### config.mk
export PLATFORM = asap7
export DESIGN_NAME = odometer_pulse_gen
export DESIGN_NICKNAME = d
export VERILOG_FILES = /design/src/rtl/taxi_pkg.sv /design/src/rtl/debounce.sv /design/src/rtl/odometer_pulse_gen.sv
export SDC_FILE = /design/constraint.sdc
export NUM_CORES = 1
export LEC_CHECK = 0
export BUFFER_PORTS_ARGS = -buffer_cell BUFx2_ASAP7_75t_R
export CORE_ASPECT_RATIO = 0.8
export CORE_MARGIN = 1.5
export CORE_UTILIZATION = 32
export CORNER = WC
export DETAILED_ROUTE_END_ITERATION = 7
export PLACE_DENSITY = 0.52
export SKIP_LAST_GASP = 1
export SLEW_MARGIN = 20
export SYNTH_ARGS = -nofsm -noshare
export SYNTH_HDL_FRONTEND = slang
export SYNTH_SLANG_ARGS = --single-unit
### constraint.sdc
# times in ps, capacitances in fF
create_clock -name clk -period 787 [get_ports clk]
set_clock_uncertainty 20 [all_clocks]
set_input_delay 157.4 -clock clk [delete_from_list [all_inputs] [get_ports clk]]
set_output_delay 157.4 -clock clk [all_outputs]
set_load 3 [all_outputs]
### src/rtl/taxi_pkg.sv
`default_nettype none
// taxi_pkg - shared types and constants for the taxi meter blocks.
// Rev 1.0
package taxi_pkg;

  localparam int TAXI_CLK_HZ          = 50_000_000;
  localparam int ODO_DEBOUNCE_DEFAULT = TAXI_CLK_HZ / 100;  // 10 ms
  localparam int ODO_STALL_DEFAULT    = TAXI_CLK_HZ * 2;    // 2 s

  localparam logic [1:0] ODO_PEND_MAX = 2'd3;

  typedef enum logic [1:0] {
    IDLE = 2'd0,
    HIGH = 2'd1,
    GAP  = 2'd2
  } odo_state_t;

endpackage
`default_nettype wire

### src/rtl/debounce.sv
`default_nettype none
// debounce - two-flop synchroniser followed by a stable-count debouncer.
// Rev 1.0
module debounce
  import taxi_pkg::*;
#(
  parameter int DEBOUNCE_CYCLES = ODO_DEBOUNCE_DEFAULT
) (
  input  logic clk,
  input  logic rst,
  input  logic din,
  output logic filt
);

  localparam int             DBW     = $clog2(DEBOUNCE_CYCLES + 1);
  localparam logic [DBW-1:0] DB_LAST = DBW'(DEBOUNCE_CYCLES - 1);

  logic           r_sync1;
  logic           r_sync2;
  logic           r_filt;
  logic [DBW-1:0] r_db_cnt;

  always_ff @(posedge clk) begin
    if (rst) begin
      r_sync1  <= 1'b0;
      r_sync2  <= 1'b0;
      r_filt   <= 1'b0;
      r_db_cnt <= '0;
    end else begin
      r_sync1 <= din;
      r_sync2 <= r_sync1;
      // Accept the new level on the cycle the count would reach DEBOUNCE_CYCLES.
      if (r_sync2 != r_filt) begin
        if (r_db_cnt == DB_LAST) begin
          r_filt   <= r_sync2;
          r_db_cnt <= '0;
        end else begin
          r_db_cnt <= r_db_cnt + 1'b1;
        end
      end else begin
        r_db_cnt <= '0;
      end
    end
  end

  assign filt = r_filt;

endmodule
`default_nettype wire

### src/rtl/odometer_pulse_gen.sv
`default_nettype none
// odometer_pulse_gen - debounced wheel-edge divider producing queued 10 m pulses.
// Rev 1.0
module odometer_pulse_gen
  import taxi_pkg::*;
#(
  parameter int DEBOUNCE_CYCLES = ODO_DEBOUNCE_DEFAULT,
  parameter int EDGES_PER_10M   = 4,
  parameter int PULSE_HIGH      = 4,
  parameter int STALL_CYCLES    = ODO_STALL_DEFAULT
) (
  input  logic clk,
  input  logic rst,
  input  logic en,
  input  logic hall_in,
  output logic ten_meter_pulse,
  output logic moving,
  output logic dropped
);

  localparam int SUBW = (EDGES_PER_10M > 1) ? $clog2(EDGES_PER_10M) : 1;
  localparam int PHW  = (PULSE_HIGH > 1)    ? $clog2(PULSE_HIGH)    : 1;
  localparam int STW  = (STALL_CYCLES > 1)  ? $clog2(STALL_CYCLES)  : 1;

  localparam logic [SUBW-1:0] SUB_LAST = SUBW'(EDGES_PER_10M - 1);
  localparam logic [PHW-1:0]  PH_LAST  = PHW'(PULSE_HIGH - 1);
  localparam logic [STW-1:0]  ST_LAST  = STW'(STALL_CYCLES - 1);

  logic            w_filt;
  logic            w_rise;
  logic            w_push;
  logic            w_pop;
  logic            r_filt_d;
  logic [SUBW-1:0] r_sub_cnt;
  logic [1:0]      r_pend;
  logic            r_dropped;
  odo_state_t      r_state;
  logic [PHW-1:0]  r_ph_cnt;
  logic            r_pulse;
  logic [STW-1:0]  r_stall_cnt;
  logic            r_moving;

  debounce #(
    .DEBOUNCE_CYCLES(DEBOUNCE_CYCLES)
  ) u_debounce (
    .clk (clk),
    .rst (rst),
    .din (hall_in),
    .filt(w_filt)
  );

  assign w_rise = w_filt & ~r_filt_d;
  assign w_push = en & w_rise & (r_sub_cnt == SUB_LAST);
  // A pulse may start from IDLE, or straight out of the last GAP cycle so queued pulses keep a 2*PULSE_HIGH pitch.
  assign w_pop  = en & (r_pend != 2'd0) &
                  ((r_state == IDLE) | ((r_state == GAP) & (r_ph_cnt == PH_LAST)));

  always_ff @(posedge clk) begin
    if (rst) begin
      r_filt_d  <= 1'b0;
      r_sub_cnt <= '0;
    end else begin
      r_filt_d <= w_filt;
      if (!en) begin
        r_sub_cnt <= '0;
      end else if (w_rise) begin
        r_sub_cnt <= (r_sub_cnt == SUB_LAST) ? '0 : r_sub_cnt + 1'b1;
      end
    end
  end

  always_ff @(posedge clk) begin
    if (rst) begin
      r_pend    <= 2'd0;
      r_dropped <= 1'b0;
    end else if (!en) begin
      r_pend    <= 2'd0;
      r_dropped <= 1'b0;
    end else if (w_push && !w_pop) begin
      if (r_pend == ODO_PEND_MAX) begin
        r_dropped <= 1'b1;
      end else begin
        r_pend <= r_pend + 2'd1;
      end
    end else if (!w_push && w_pop) begin
      r_pend <= r_pend - 2'd1;
    end
  end

  always_ff @(posedge clk) begin
    if (rst) begin
      r_state  <= IDLE;
      r_ph_cnt <= '0;
      r_pulse  <= 1'b0;
    end else begin
      case (r_state)
        IDLE: begin
          if (w_pop) begin
            r_state  <= HIGH;
            r_ph_cnt <= '0;
            r_pulse  <= 1'b1;
          end
        end
        HIGH: begin
          if (r_ph_cnt == PH_LAST) begin
            r_state  <= GAP;
            r_ph_cnt <= '0;
            r_pulse  <= 1'b0;
          end else begin
            r_ph_cnt <= r_ph_cnt + 1'b1;
          end
        end
        GAP: begin
          if (r_ph_cnt == PH_LAST) begin
            r_ph_cnt <= '0;
            if (w_pop) begin
              r_state <= HIGH;
              r_pulse <= 1'b1;
            end else begin
              r_state <= IDLE;
            end
          end else begin
            r_ph_cnt <= r_ph_cnt + 1'b1;
          end
        end
        default: begin
          r_state  <= IDLE;
          r_ph_cnt <= '0;
          r_pulse  <= 1'b0;
        end
      endcase
    end
  end

  always_ff @(posedge clk) begin
    if (rst) begin
      r_stall_cnt <= '0;
      r_moving    <= 1'b0;
    end else if (w_rise) begin
      r_stall_cnt <= '0;
      r_moving    <= 1'b1;
    end else if (r_stall_cnt == ST_LAST) begin
      r_moving <= 1'b0;
    end else begin
      r_stall_cnt <= r_stall_cnt + 1'b1;
    end
  end

  assign ten_meter_pulse = r_pulse;
  assign moving          = r_moving;
  assign dropped         = r_dropped;

endmodule
`default_nettype wire

==> qor.csv, run 1 <==
metric;value;unit
finish.net_count;327;
drv_slew;0;
most-common-layout-cells;DFFHQNx1 (61), AND3x1 (31), INVx1 (30), NAND2x1 (28), OR3x1 (24);
synth_seq_area_share;42.5;%
yosys-top-cells-area;DFFHQNx1 (43%), AND3x1 (6.5%), NAND2x1 (5.9%), OR3x1 (5.0%), NOR2x1 (3.8%);
slowest_delay;105;ps
yosysUniqueCellTypes;30;
cts_max_level;3;
startpoint_type;flip-flop;
r2r_cells;5;
fin_setup_tns;0;ps
hold_violations;0;
initial_core_util;32.9;%
cts_made_buffers;9;
setup_viol;0;
grt_pass1_vias;2387;
grt_max_degree;20;
final_common_cell;DFFHQNx1;
slowest_stage;DFFHQNx1;
ctsHoldBuffers;0;
timing.hold.ws;52.9;ps
max-cap-violations;0;
grt_usage;3.91;%
viasPerCell;6.30;
synth-seq-cells;61;
grt_pass1_wl;1.06;mm
syn_inst;322;
irDropWorstVdd;0.784;mV
coreArea;127;um^2
io_pins;7;
fp.dieW;15.8;um
clock_path_buffers;2;
cts_tree;done;
critPathBufInv;0;
worst-setup-path-type;reg -> reg;
drtIter0Drc;70;
yosys.area.top_type;DFFHQNx1;
post-cts-setup-buffers;0;
syn_area_per_cell;0.130;um^2
crit_chain;OR5x1 > OR3x1 > OR4x1 > XOR2x2 > AND2x2;
p_leak;581;nW
worstPathMaxFanout;8;
wl_per_cell;1.56;um
dp_hpwl;445;um
required;838;ps
n_antenna_cell;0;
gp_congestion;0.521;
period_minus_slack;497;ps
power.total;0.153;mW
rsz0062_at_grt;false;
cp_num_cells;5;
ctsResizeCount;0;
fp-row-count;37;
path_delay_family;simple AND/OR/NAND/NOR gates;
vias;2532;
slew_headroom;37.5;%
post-synth-top-area-fraction;42.5;%
min_path_cells;1;
portBuffers;6;
pwr_density_cell;3340;nW/um^2
synth_warnings;1;
fill_cells;576;
status;finished clean;
first_pass_iters;2;
clk_pin_slew;33;ps
worst_slew_pin_slew;200;ps
ant_nets;0;
die_area;209;um^2
syn_area;41.8;um^2
wl;628;um
drive_gt1_share;25.9;%
post-route-period-util;63.1;%
overflow;0;
worstPathArrival;547;ps
clockRootBuffer;BUFx4;
cts_num_sinks;61;
drc_errors;0;
clk_latency;91;ps
die_h;13.2;um
final_core_util;35.8;%
clock.fmax;2.01;GHz
synth_nets;326;
cp-end-kind;flip-flop;
hp-class;reg -> reg;
syn_to_final_growth;9.03;%
layout make-up:
| class | instances | area [um^2] | share of cell area (%) |
|---|---|---|---|
| clock buffers | 14 | 2.41 | 5.27 |
| flip-flops and latches | 61 | 17.8 | 39.0 |
| repair buffers | 7 | 0.510 | 1.12 |
| well taps | 74 | 2.16 | 4.73 |
| inverters | 30 | 1.31 | 2.88 |
| multi-input cells | 214 | 21.3 | 46.7 |
| clock inverters | 2 | 0.146 | 0.320 |
synthesized netlist by cell type:
| cell | count |
|---|---|
| AND2x2 | 15 |
| AND2x4 | 1 |
| AND3x1 | 31 |
| AND3x2 | 1 |
| AND4x1 | 4 |
| AND4x2 | 1 |
| AND5x1 | 3 |
| AO21x1 | 7 |
| AO221x1 | 1 |
| AOI21x1 | 5 |
| BUFx2 | 11 |
| BUFx3 | 4 |
| BUFx6f | 2 |
| DFFHQNx1 | 61 |
| INVx1 | 30 |
| NAND2x1 | 28 |
| NOR2x1 | 18 |
| NOR3x1 | 2 |
| OA211x2 | 8 |
| OA21x2 | 10 |
| OAI21x1 | 10 |
| OR2x2 | 13 |
| OR2x6 | 1 |
| OR3x1 | 24 |
| OR4x1 | 13 |
| OR4x2 | 2 |
| OR5x1 | 5 |
| XNOR2x1 | 1 |
| XNOR2x2 | 5 |
| XOR2x2 | 5 |
where the power goes:
| part | internal, mW | leakage [nW] | switching (mW) | total, mW |
|---|---|---|---|---|
| clock network | 0.0492 | 49.5 | 0.0274 | 0.0766 |
| logic | 0.00106 | 378 | 0.00153 | 0.00297 |
| registers | 0.0724 | 154 | 0.000388 | 0.0729 |
| total | 0.123 | 581 | 0.0293 | 0.153 |
sequential cells by signal, indices dropped and copies added (netlist names), 2 cells and up:
signal,cells
r_state,2
r_sub_cnt,2
r_stall_cnt,27
u_debounce.r_db_cnt,19
r_ph_cnt,2
r_pend,2
metrics by stage:
stage / cell area [um^2] / setup WS [ps] / std cells
4_1_cts: 45.6 / 286 / 402
5_1_grt: 45.6 / 275 / 402
3_3_place_gp: 43.1 / 293 / 386
6_report: 45.6 / 290 / 402
2_1_floorplan: 41.8 / 316 / 322
3_5_place_dp: 43.1 / 290 / 386
cell families after synthesis:
group / share of synthesized area, %
simple gates: 36.0
flops: 42.5
buf+inv: 6.59
compound gates: 10.7
xor+xnor: 4.25
routing by layer:
layer | track usage [%] | wire length (um)
M7 | 0 | 0
M6 | 0 | 0
M5 | 1.51 | 13
M4 | 1.82 | 33
M3 | 6.83 | 279
M2 | 9.21 | 301
worst register-to-register path: stages (launching register included):
cell	delay, ps
DFFHQNx1	105
OR5x1	103
OR3x1	79
OR4x1	83
XOR2x2	59
AND2x2	28
worst paths after layout:
path,startpoint,endpoint,slack [ps]
min,u_debounce.r_sync1$_SDFF_PP0_,u_debounce.r_sync2$_SDFF_PP0_,53
max reg2reg,u_debounce.r_db_cnt[0]$_SDFF_PP0_,u_debounce.r_db_cnt[17]$_SDFF_PP0_,290
max,u_debounce.r_db_cnt[0]$_SDFF_PP0_,u_debounce.r_db_cnt[17]$_SDFF_PP0_,290
min reg2reg,u_debounce.r_sync1$_SDFF_PP0_,u_debounce.r_sync2$_SDFF_PP0_,53
(Power assumes the default switching activity.)
==> run 2: changes to the inputs <==
Settings changed: PLACE_DENSITY 0.52 to 0.53.
Clock period 787 ps to 410 ps, I/O delays scaled along.
==> run 2 against run 1 <==
  * The run now ends with negative setup slack unresolved
  * First-iteration DRC count shrank 16%
  * Register-to-register slack lost 310 ps
  * Clock power grew 130%
==> qor.csv, run 2 (same netlist as run 1, synthesis figures left out) <==
metric;value;unit;change
reg2reg_to;r_stall_cnt[17]$_SDFFE_PP0N_;;was u_debounce.r_db_cnt[17]$_SDFF_PP0_
cts_tree;done;;unchanged
violations;negative setup slack;;
initial_core_util;32.9;%;unchanged
most-common-layout-cells;BUFx2 (80), DFFHQNx1 (61), AND3x1 (31), INVx1 (29), NAND2x1 (28);;was DFFHQNx1 (61), AND3x1 (31), INVx1 (30), NAND2x1 (28), OR3x1 (24)
min_path_cells;2;;was 1
drv_slew;0;;unchanged
instances_no_fill;492;;was 402
viasPerCell;6.13;;was 6.30
reg_top3;r_stall_cnt x27, u_debounce.r_db_cnt x19;;unchanged
clock_path_buffers;2;;unchanged
p_int;0.259;mW;was 0.123 mW
clk_latency;92;ps;was 91 ps
period_minus_slack;426;ps;was 497 ps
p_leak;756;nW;was 581 nW
rr_startpoint;r_stall_cnt[7]$_SDFFE_PP0N_;;was u_debounce.r_db_cnt[0]$_SDFF_PP0_
postPlaceCellArea;48.2;um^2;was 43.1 um^2
grt_max_degree;14;;was 20
grt_pass1_vias;2786;;was 2387
clock.fmax;2.35;GHz;was 2.01 GHz
clk_pin_slew;36;ps;was 33 ps
wl_per_cell;1.52;um;was 1.56 um
worst-setup-path-type;reg -> reg;;unchanged
portBuffers;6;;unchanged
regMostFlops;r_stall_cnt;;unchanged
ant_nets;0;;unchanged
drtIter0Drc;59;;was 70
cts_made_buffers;9;;unchanged
fp-row-count;37;;unchanged
die_area;209;um^2;unchanged
drive_gt1_share;42.6;%;was 25.9%
largest_register_ffs;27;;unchanged
fp.dieW;15.8;um;unchanged
cp-end-kind;flip-flop;;unchanged
top_layer_used;M5;;unchanged
pwr_density_cell;5990;nW/um^2;was 3340 nW/um^2
timing.final.ws_setup;-16.3;ps;was 290 ps
dp_hpwl;526;um;was 445 um
gp_congestion;0.533;;was 0.521
final_common_cell;BUFx2;;was DFFHQNx1
min-delay-start;rst;;was u_debounce.r_sync1$_SDFF_PP0_
p_switching;0.0615;mW;was 0.0293 mW
worstPathArrival;477;ps;was 547 ps
required;460;ps;was 838 ps
holdPathEnd;r_ph_cnt[0]$_SDFFE_PP0P_;;was u_debounce.r_sync2$_SDFF_PP0_
startpoint_type;flip-flop;;unchanged
vias;3014;;was 2532
wl_m3;332;um;was 279 um
switching_share;19.1;%;was 19.2%
rsz0062_at_grt;true;;was false
first_pass_iters;4;;was 2
n_antenna_cell;0;;unchanged
p_clk_share;54.3;%;was 50.2%
grt_pass1_wl;1.25;mm;was 1.06 mm
clockRootBuffer;BUFx4;;unchanged
worstPathMaxFanout;6;;was 8
setup_viol;20;;was 0
pre_cts_slack;-21.7;ps;was 290 ps
coreArea;127;um^2;unchanged
cts_num_sinks;61;;unchanged
p_comb_share;2.4;%;was 1.9%
io_pins;7;;unchanged
drc_errors;0;;unchanged
drt-m2-wl;346;um;was 301 um
hp-class;in -> reg;;was reg -> reg
dp.cells;453;;was 386
worst_slew_pin_slew;94.2;ps;was 200 ps
fill_cells;627;;was 576
die_h;13.2;um;unchanged
hold_violations;0;;unchanged
reg2reg_setup_slack;-16;ps;was 290 ps
status;finished, violations left;;was finished clean
wl;746;um;was 628 um
overflow;0;;unchanged
finish.net_count;417;;was 327
post-route-period-util;104;%;was 63.1%
grt_usage;4.56;%;was 3.91%
max-cap-violations;0;;unchanged
slew_headroom;70.6;%;was 37.5%
r2r_cells;5;;unchanged
power.share.sequential;43.3;%;was 47.8%
fin_area;53.7;um^2;was 45.6 um^2
irDropWorstVdd;1.80;mV;was 0.784 mV
cts_max_level;3;;unchanged
routed-wl-m4;53;um;was 33 um
syn_to_final_growth;28.4;%;was 9.03%
run 2: changes by cell type in the layout (fill, tap and decap cells not counted), sizes merged:
cell     change
CKINVDC      +1
INV          -1
NOR3         +2
BUF         +88
run 2: timing repair:
item / CTS / global route
hold endpoints to repair: 1 / 0
gates cloned: 1 / 1
setup buffers: 12 / 8
hold buffers: 1 / 0
pin swaps: 16 / 18
gates resized for setup: 6 / 5
endpoints found under the setup margin: 38 / 37
run 2: metrics by stage:
stage	hold slack [ps]	util, %	TNS (ps)	total power [mW]
floorplan	51.7	-	-511	0.150
global placement	51.8	37.9	-256	0.152
detailed placement	53.0	37.9	-285	0.152
CTS	5.48	41.4	-122	0.323
global route	13.3	42.2	-433	0.328
finish	16.6	42.2	-132	0.322
run 2: worst max path at each step:
stage,cells past startpoint,from,endpoint,slack [ps]
final,5,r_stall_cnt[7]$_SDFFE_PP0N_,r_stall_cnt[17]$_SDFFE_PP0N_,-16
after global routing,7,u_debounce.r_db_cnt[4]$_SDFF_PP0_,u_debounce.filt$_SDFFE_PP0P_,-26
after global placement,5,r_stall_cnt[15]$_SDFFE_PP0N_,r_stall_cnt[4]$_SDFFE_PP0N_,-20
after floorplan,6,u_debounce.r_db_cnt[0]$_SDFF_PP0_,u_debounce.r_db_cnt[17]$_SDFF_PP0_,-61
after CTS,5,r_stall_cnt[9]$_SDFFE_PP0N_,r_stall_cnt[17]$_SDFFE_PP0N_,-16
after detailed placement,5,r_stall_cnt[15]$_SDFFE_PP0N_,r_stall_cnt[4]$_SDFFE_PP0N_,-22
run 2: critical path: stages (launching register included):
cell and delay (ps):
DFFHQNx1 93, OR5x1 83, OR3x2 72, OR3x1 62, XNOR2x2 48, AND2x2 28
run 2: final cells by class:
class	count	area, um^2	area share [%]
multi-input cells	216	21.9	40.8
clock inverters	2	0.394	0.733
repair buffers	95	7.26	13.5
clock buffers	14	2.87	5.35
flip-flops and latches	61	17.8	33.1
well taps	74	2.16	4.02
inverters	30	1.33	2.47
run 2: per-layer routing:
layer  track usage (%)  up-vias
M7                   0        -
M2                11.3     1625
M3                7.95       97
M4                2.00       14
M5                1.28        0
M6                   0        0
M1                   -     1278
run 2: power groups by stage:
stage          combinational [mW]  clock [mW]  sequential [mW]
2_1_floorplan             0.00495           0            0.145
3_3_place_gp              0.00700           0            0.145
3_5_place_dp              0.00697           0            0.145
4_1_cts                   0.00734       0.177            0.139
5_1_grt                   0.00800       0.181            0.139
6_report                  0.00761       0.175            0.139
==> run 3: changes to the inputs <==
Settings changed: ABC_AREA from default to 1.
==> run 3 against run 2 <==
  * The run now ends clean
  * Count of clock-buffer cells in the layout increased by 2
  * Worst setup slack gained 36 ps
  * Die area increased by 16%
  * Non-clock buffer count fell by 60
  * Core utilization fell by 5.7 points
  * Clock power fell by 43%
==> qor.csv, run 3 <==
metric;value;unit;change
required;456;ps;was 460 ps
p_int;0.196;mW;was 0.259 mW
synth_nets;408;;was 326
synthArstFlopShare;0;%;unchanged
wl;755;um;was 746 um
initial_core_util;32.5;%;was 32.9%
drtIter0Drc;55;;was 59
grt_max_degree;17;;was 14
worst-setup-path-type;reg -> reg;;unchanged
p_leak;696;nW;was 756 nW
vias;3070;;was 3014
p_switching;0.0536;mW;was 0.0615 mW
synth_common_cells;DFFHQNx1 (61), NOR2x1 (60), INVx1 (56);;was DFFHQNx1 (61), AND3x1 (31), INVx1 (30)
die_area;242;um^2;was 209 um^2
p_comb_share;3.8;%;was 2.4%
portBuffers;6;;unchanged
critPathBufInv;0;;unchanged
clock.fmax;2.56;GHz;was 2.35 GHz
io_pins;7;;unchanged
largest_register_ffs;27;;unchanged
grt_pass1_vias;2907;;was 2786
synth.most_common_cell;DFFHQNx1;;unchanged
syn_to_final_growth;12.2;%;was 28.4%
path_delay_family;simple AND/OR/NAND/NOR gates;;unchanged
drc_errors;0;;unchanged
finish.net_count;448;;was 417
yosys.area.top_type;DFFHQNx1;;unchanged
regMostFlops;r_stall_cnt;;unchanged
synth_seq_area_share;35.4;%;was 42.5%
clk_pin_slew;30;ps;was 36 ps
gp_congestion;0.502;;was 0.533
syn_area_per_cell;0.124;um^2;was 0.130 um^2
worstPathArrival;437;ps;was 477 ps
final_common_cell;DFFHQNx1;;was BUFx2
wl_per_cell;1.42;um;was 1.52 um
worstPathMaxFanout;8;;was 6
clk_latency;89;ps;was 92 ps
overflow;0;;unchanged
most-common-layout-cells;DFFHQNx1 (61), NOR2x1 (60), INVx1 (55), NAND2x1 (48), BUFx2 (38);;was BUFx2 (80), DFFHQNx1 (61), AND3x1 (31), INVx1 (29), NAND2x1 (28)
fp-row-count;41;;was 37
clockRootBuffer;BUFx4;;unchanged
crit_chain;NOR2x1 > NAND2x2 > NOR2x2 > NAND2x1 > OR3x1 > AOI21x1;;was OR5x1 > OR3x2 > OR3x1 > XNOR2x2 > AND2x2
dp_hpwl;581;um;was 526 um
syn_area;50.3;um^2;was 41.8 um^2
syn_inst;404;;was 322
pwr_density_cell;4440;nW/um^2;was 5990 nW/um^2
yosys-top-cells-area;DFFHQNx1 (35%), NOR2x1 (10%), NAND2x1 (8.4%), AOI21x1 (7.2%), INVx1 (4.9%);;was DFFHQNx1 (43%), AND3x1 (6.5%), NAND2x1 (5.9%), OR3x1 (5.0%), NOR2x1 (3.8%)
cts_made_buffers;9;;unchanged
cts_max_level;3;;unchanged
hp-class;in -> reg;;unchanged
post-synth-top-area-fraction;35.4;%;was 42.5%
grt_usage;4.18;%;was 4.56%
fill_cells;777;;was 627
switching_share;21.4;%;was 19.1%
coreArea;155;um^2;was 127 um^2
final_core_util;36.4;%;was 42.2%
p_clk_share;40.1;%;was 54.3%
first_pass_iters;3;;was 4
synth_warnings;1;;unchanged
slew_headroom;60.5;%;was 70.6%
grt_pass1_wl;1.30;mm;was 1.25 mm
slowest_stage;DFFHQNx1;;unchanged
slowest_delay;96;ps;was 93 ps
viasPerCell;5.78;;was 6.13
cp-end-kind;flip-flop;;unchanged
worst_slew_pin_slew;126;ps;was 94.2 ps
power.share.sequential;56.1;%;was 43.3%
irDropWorstVdd;1.36;mV;was 1.80 mV
hold_violations;0;;unchanged
n_antenna_cell;0;;unchanged
cts_num_sinks;61;;unchanged
max-cap-violations;0;;unchanged
drive_gt1_share;26.5;%;was 42.6%
fp.dieW;17.0;um;was 15.8 um
yosys_most_used_dff;DFFHQNx1;;unchanged
cts_tree;done;;unchanged
fin_setup_tns;0;ps;was -132 ps
ant_nets;0;;unchanged
die_h;14.2;um;was 13.2 um
clock_path_buffers;2;;unchanged
reg_top3;r_stall_cnt x27, u_debounce.r_db_cnt x19;;unchanged
drv_slew;0;;unchanged
status;finished clean;;was finished, violations left
period_minus_slack;391;ps;was 426 ps
setup_viol;0;;was 20
rsz0062_at_grt;false;;was true
yosysUniqueCellTypes;26;;was 30
startpoint_type;flip-flop;;unchanged
post-route-period-util;95.3;%;was 104%
synth-seq-cells;61;;unchanged
==> run 3: through the flow <==
stage	hold slack [ps]	setup WS [ps]	instance area, um^2	power (mW)	cells
2_1_floorplan	51.7	9.83	50.3	0.153	404
3_3_place_gp	52.7	13.4	54.4	0.155	510
3_5_place_dp	52.7	8.45	54.4	0.155	510
4_1_cts	16.5	7.50	56.2	0.254	528
5_1_grt	13.8	0.119	56.4	0.258	531
6_report	18.4	19.4	56.4	0.250	531
==> run 3: power by group through the flow <==
stage | Combinational [mW] | Sequential, mW | Clock (mW)
2_1_floorplan | 0.00769 | 0.146 | 0
3_3_place_gp | 0.00931 | 0.146 | 0
3_5_place_dp | 0.00929 | 0.146 | 0
4_1_cts | 0.00956 | 0.140 | 0.104
5_1_grt | 0.0101 | 0.140 | 0.108
6_report | 0.00953 | 0.140 | 0.100
==> run 3: metal layers <==
layer  track usage [%]  vias up  wire [um]
M1                   -     1354          -
M2                10.1     1643        357
M6                   0        0          0
M5                1.29        0         14
M7                   0        -          0
M4                1.47       12         38
M3                7.63       61        344
==> run 3: kinds of logic after synthesis <==
kind of cell | after synthesis | synth area share (%)
simple gates | 204 | 40.9
compound gates | 64 | 14.1
buf+inv | 64 | 6.15
flops | 61 | 35.4
xor+xnor | 11 | 3.51
==> run 3: cell type report <==
class                      count  area, um^2  area share, %
timing repair buffer          35        2.60           4.60
inverter                      58        2.58           4.57
multi-input combinational    279        29.4           52.1
clock buffer                  16        1.65           2.92
sequential                    61        17.8           31.5
tap                           82        2.39           4.24
==> run 3: path summary, 6_finish.rpt <==
| check | startpoint | endpoint | slack, ps | depth (start not counted) |
|---|---|---|---|---|
| max | r_stall_cnt[2]$_SDFFE_PP0N_ | r_stall_cnt[7]$_SDFFE_PP0N_ | 19 | 6 |
| min reg2reg | u_debounce.r_sync1$_SDFF_PP0_ | u_debounce.r_sync2$_SDFF_PP0_ | 53 | 1 |
| max reg2reg | r_stall_cnt[2]$_SDFFE_PP0N_ | r_stall_cnt[7]$_SDFFE_PP0N_ | 19 | 6 |
| min | rst | moving$_SDFFE_PP0P_ | 18 | 3 |
==> run 3: what timing repair did <==
item                                   in CTS  in global routing
endpoints found under the hold margin       2                  0
setup buffers                               0                  3
setup endpoints to repair                   0                 13
hold buffers                                2                  0
gates resized for setup                     0                  1
==> run 3: worst register-to-register path, stage by stage, from the launching register on <==
cell and delay [ps]:
DFFHQNx1 96, NOR2x1 38, NAND2x2 28, NOR2x2 46, NAND2x1 22, OR3x1 88, AOI21x1 31
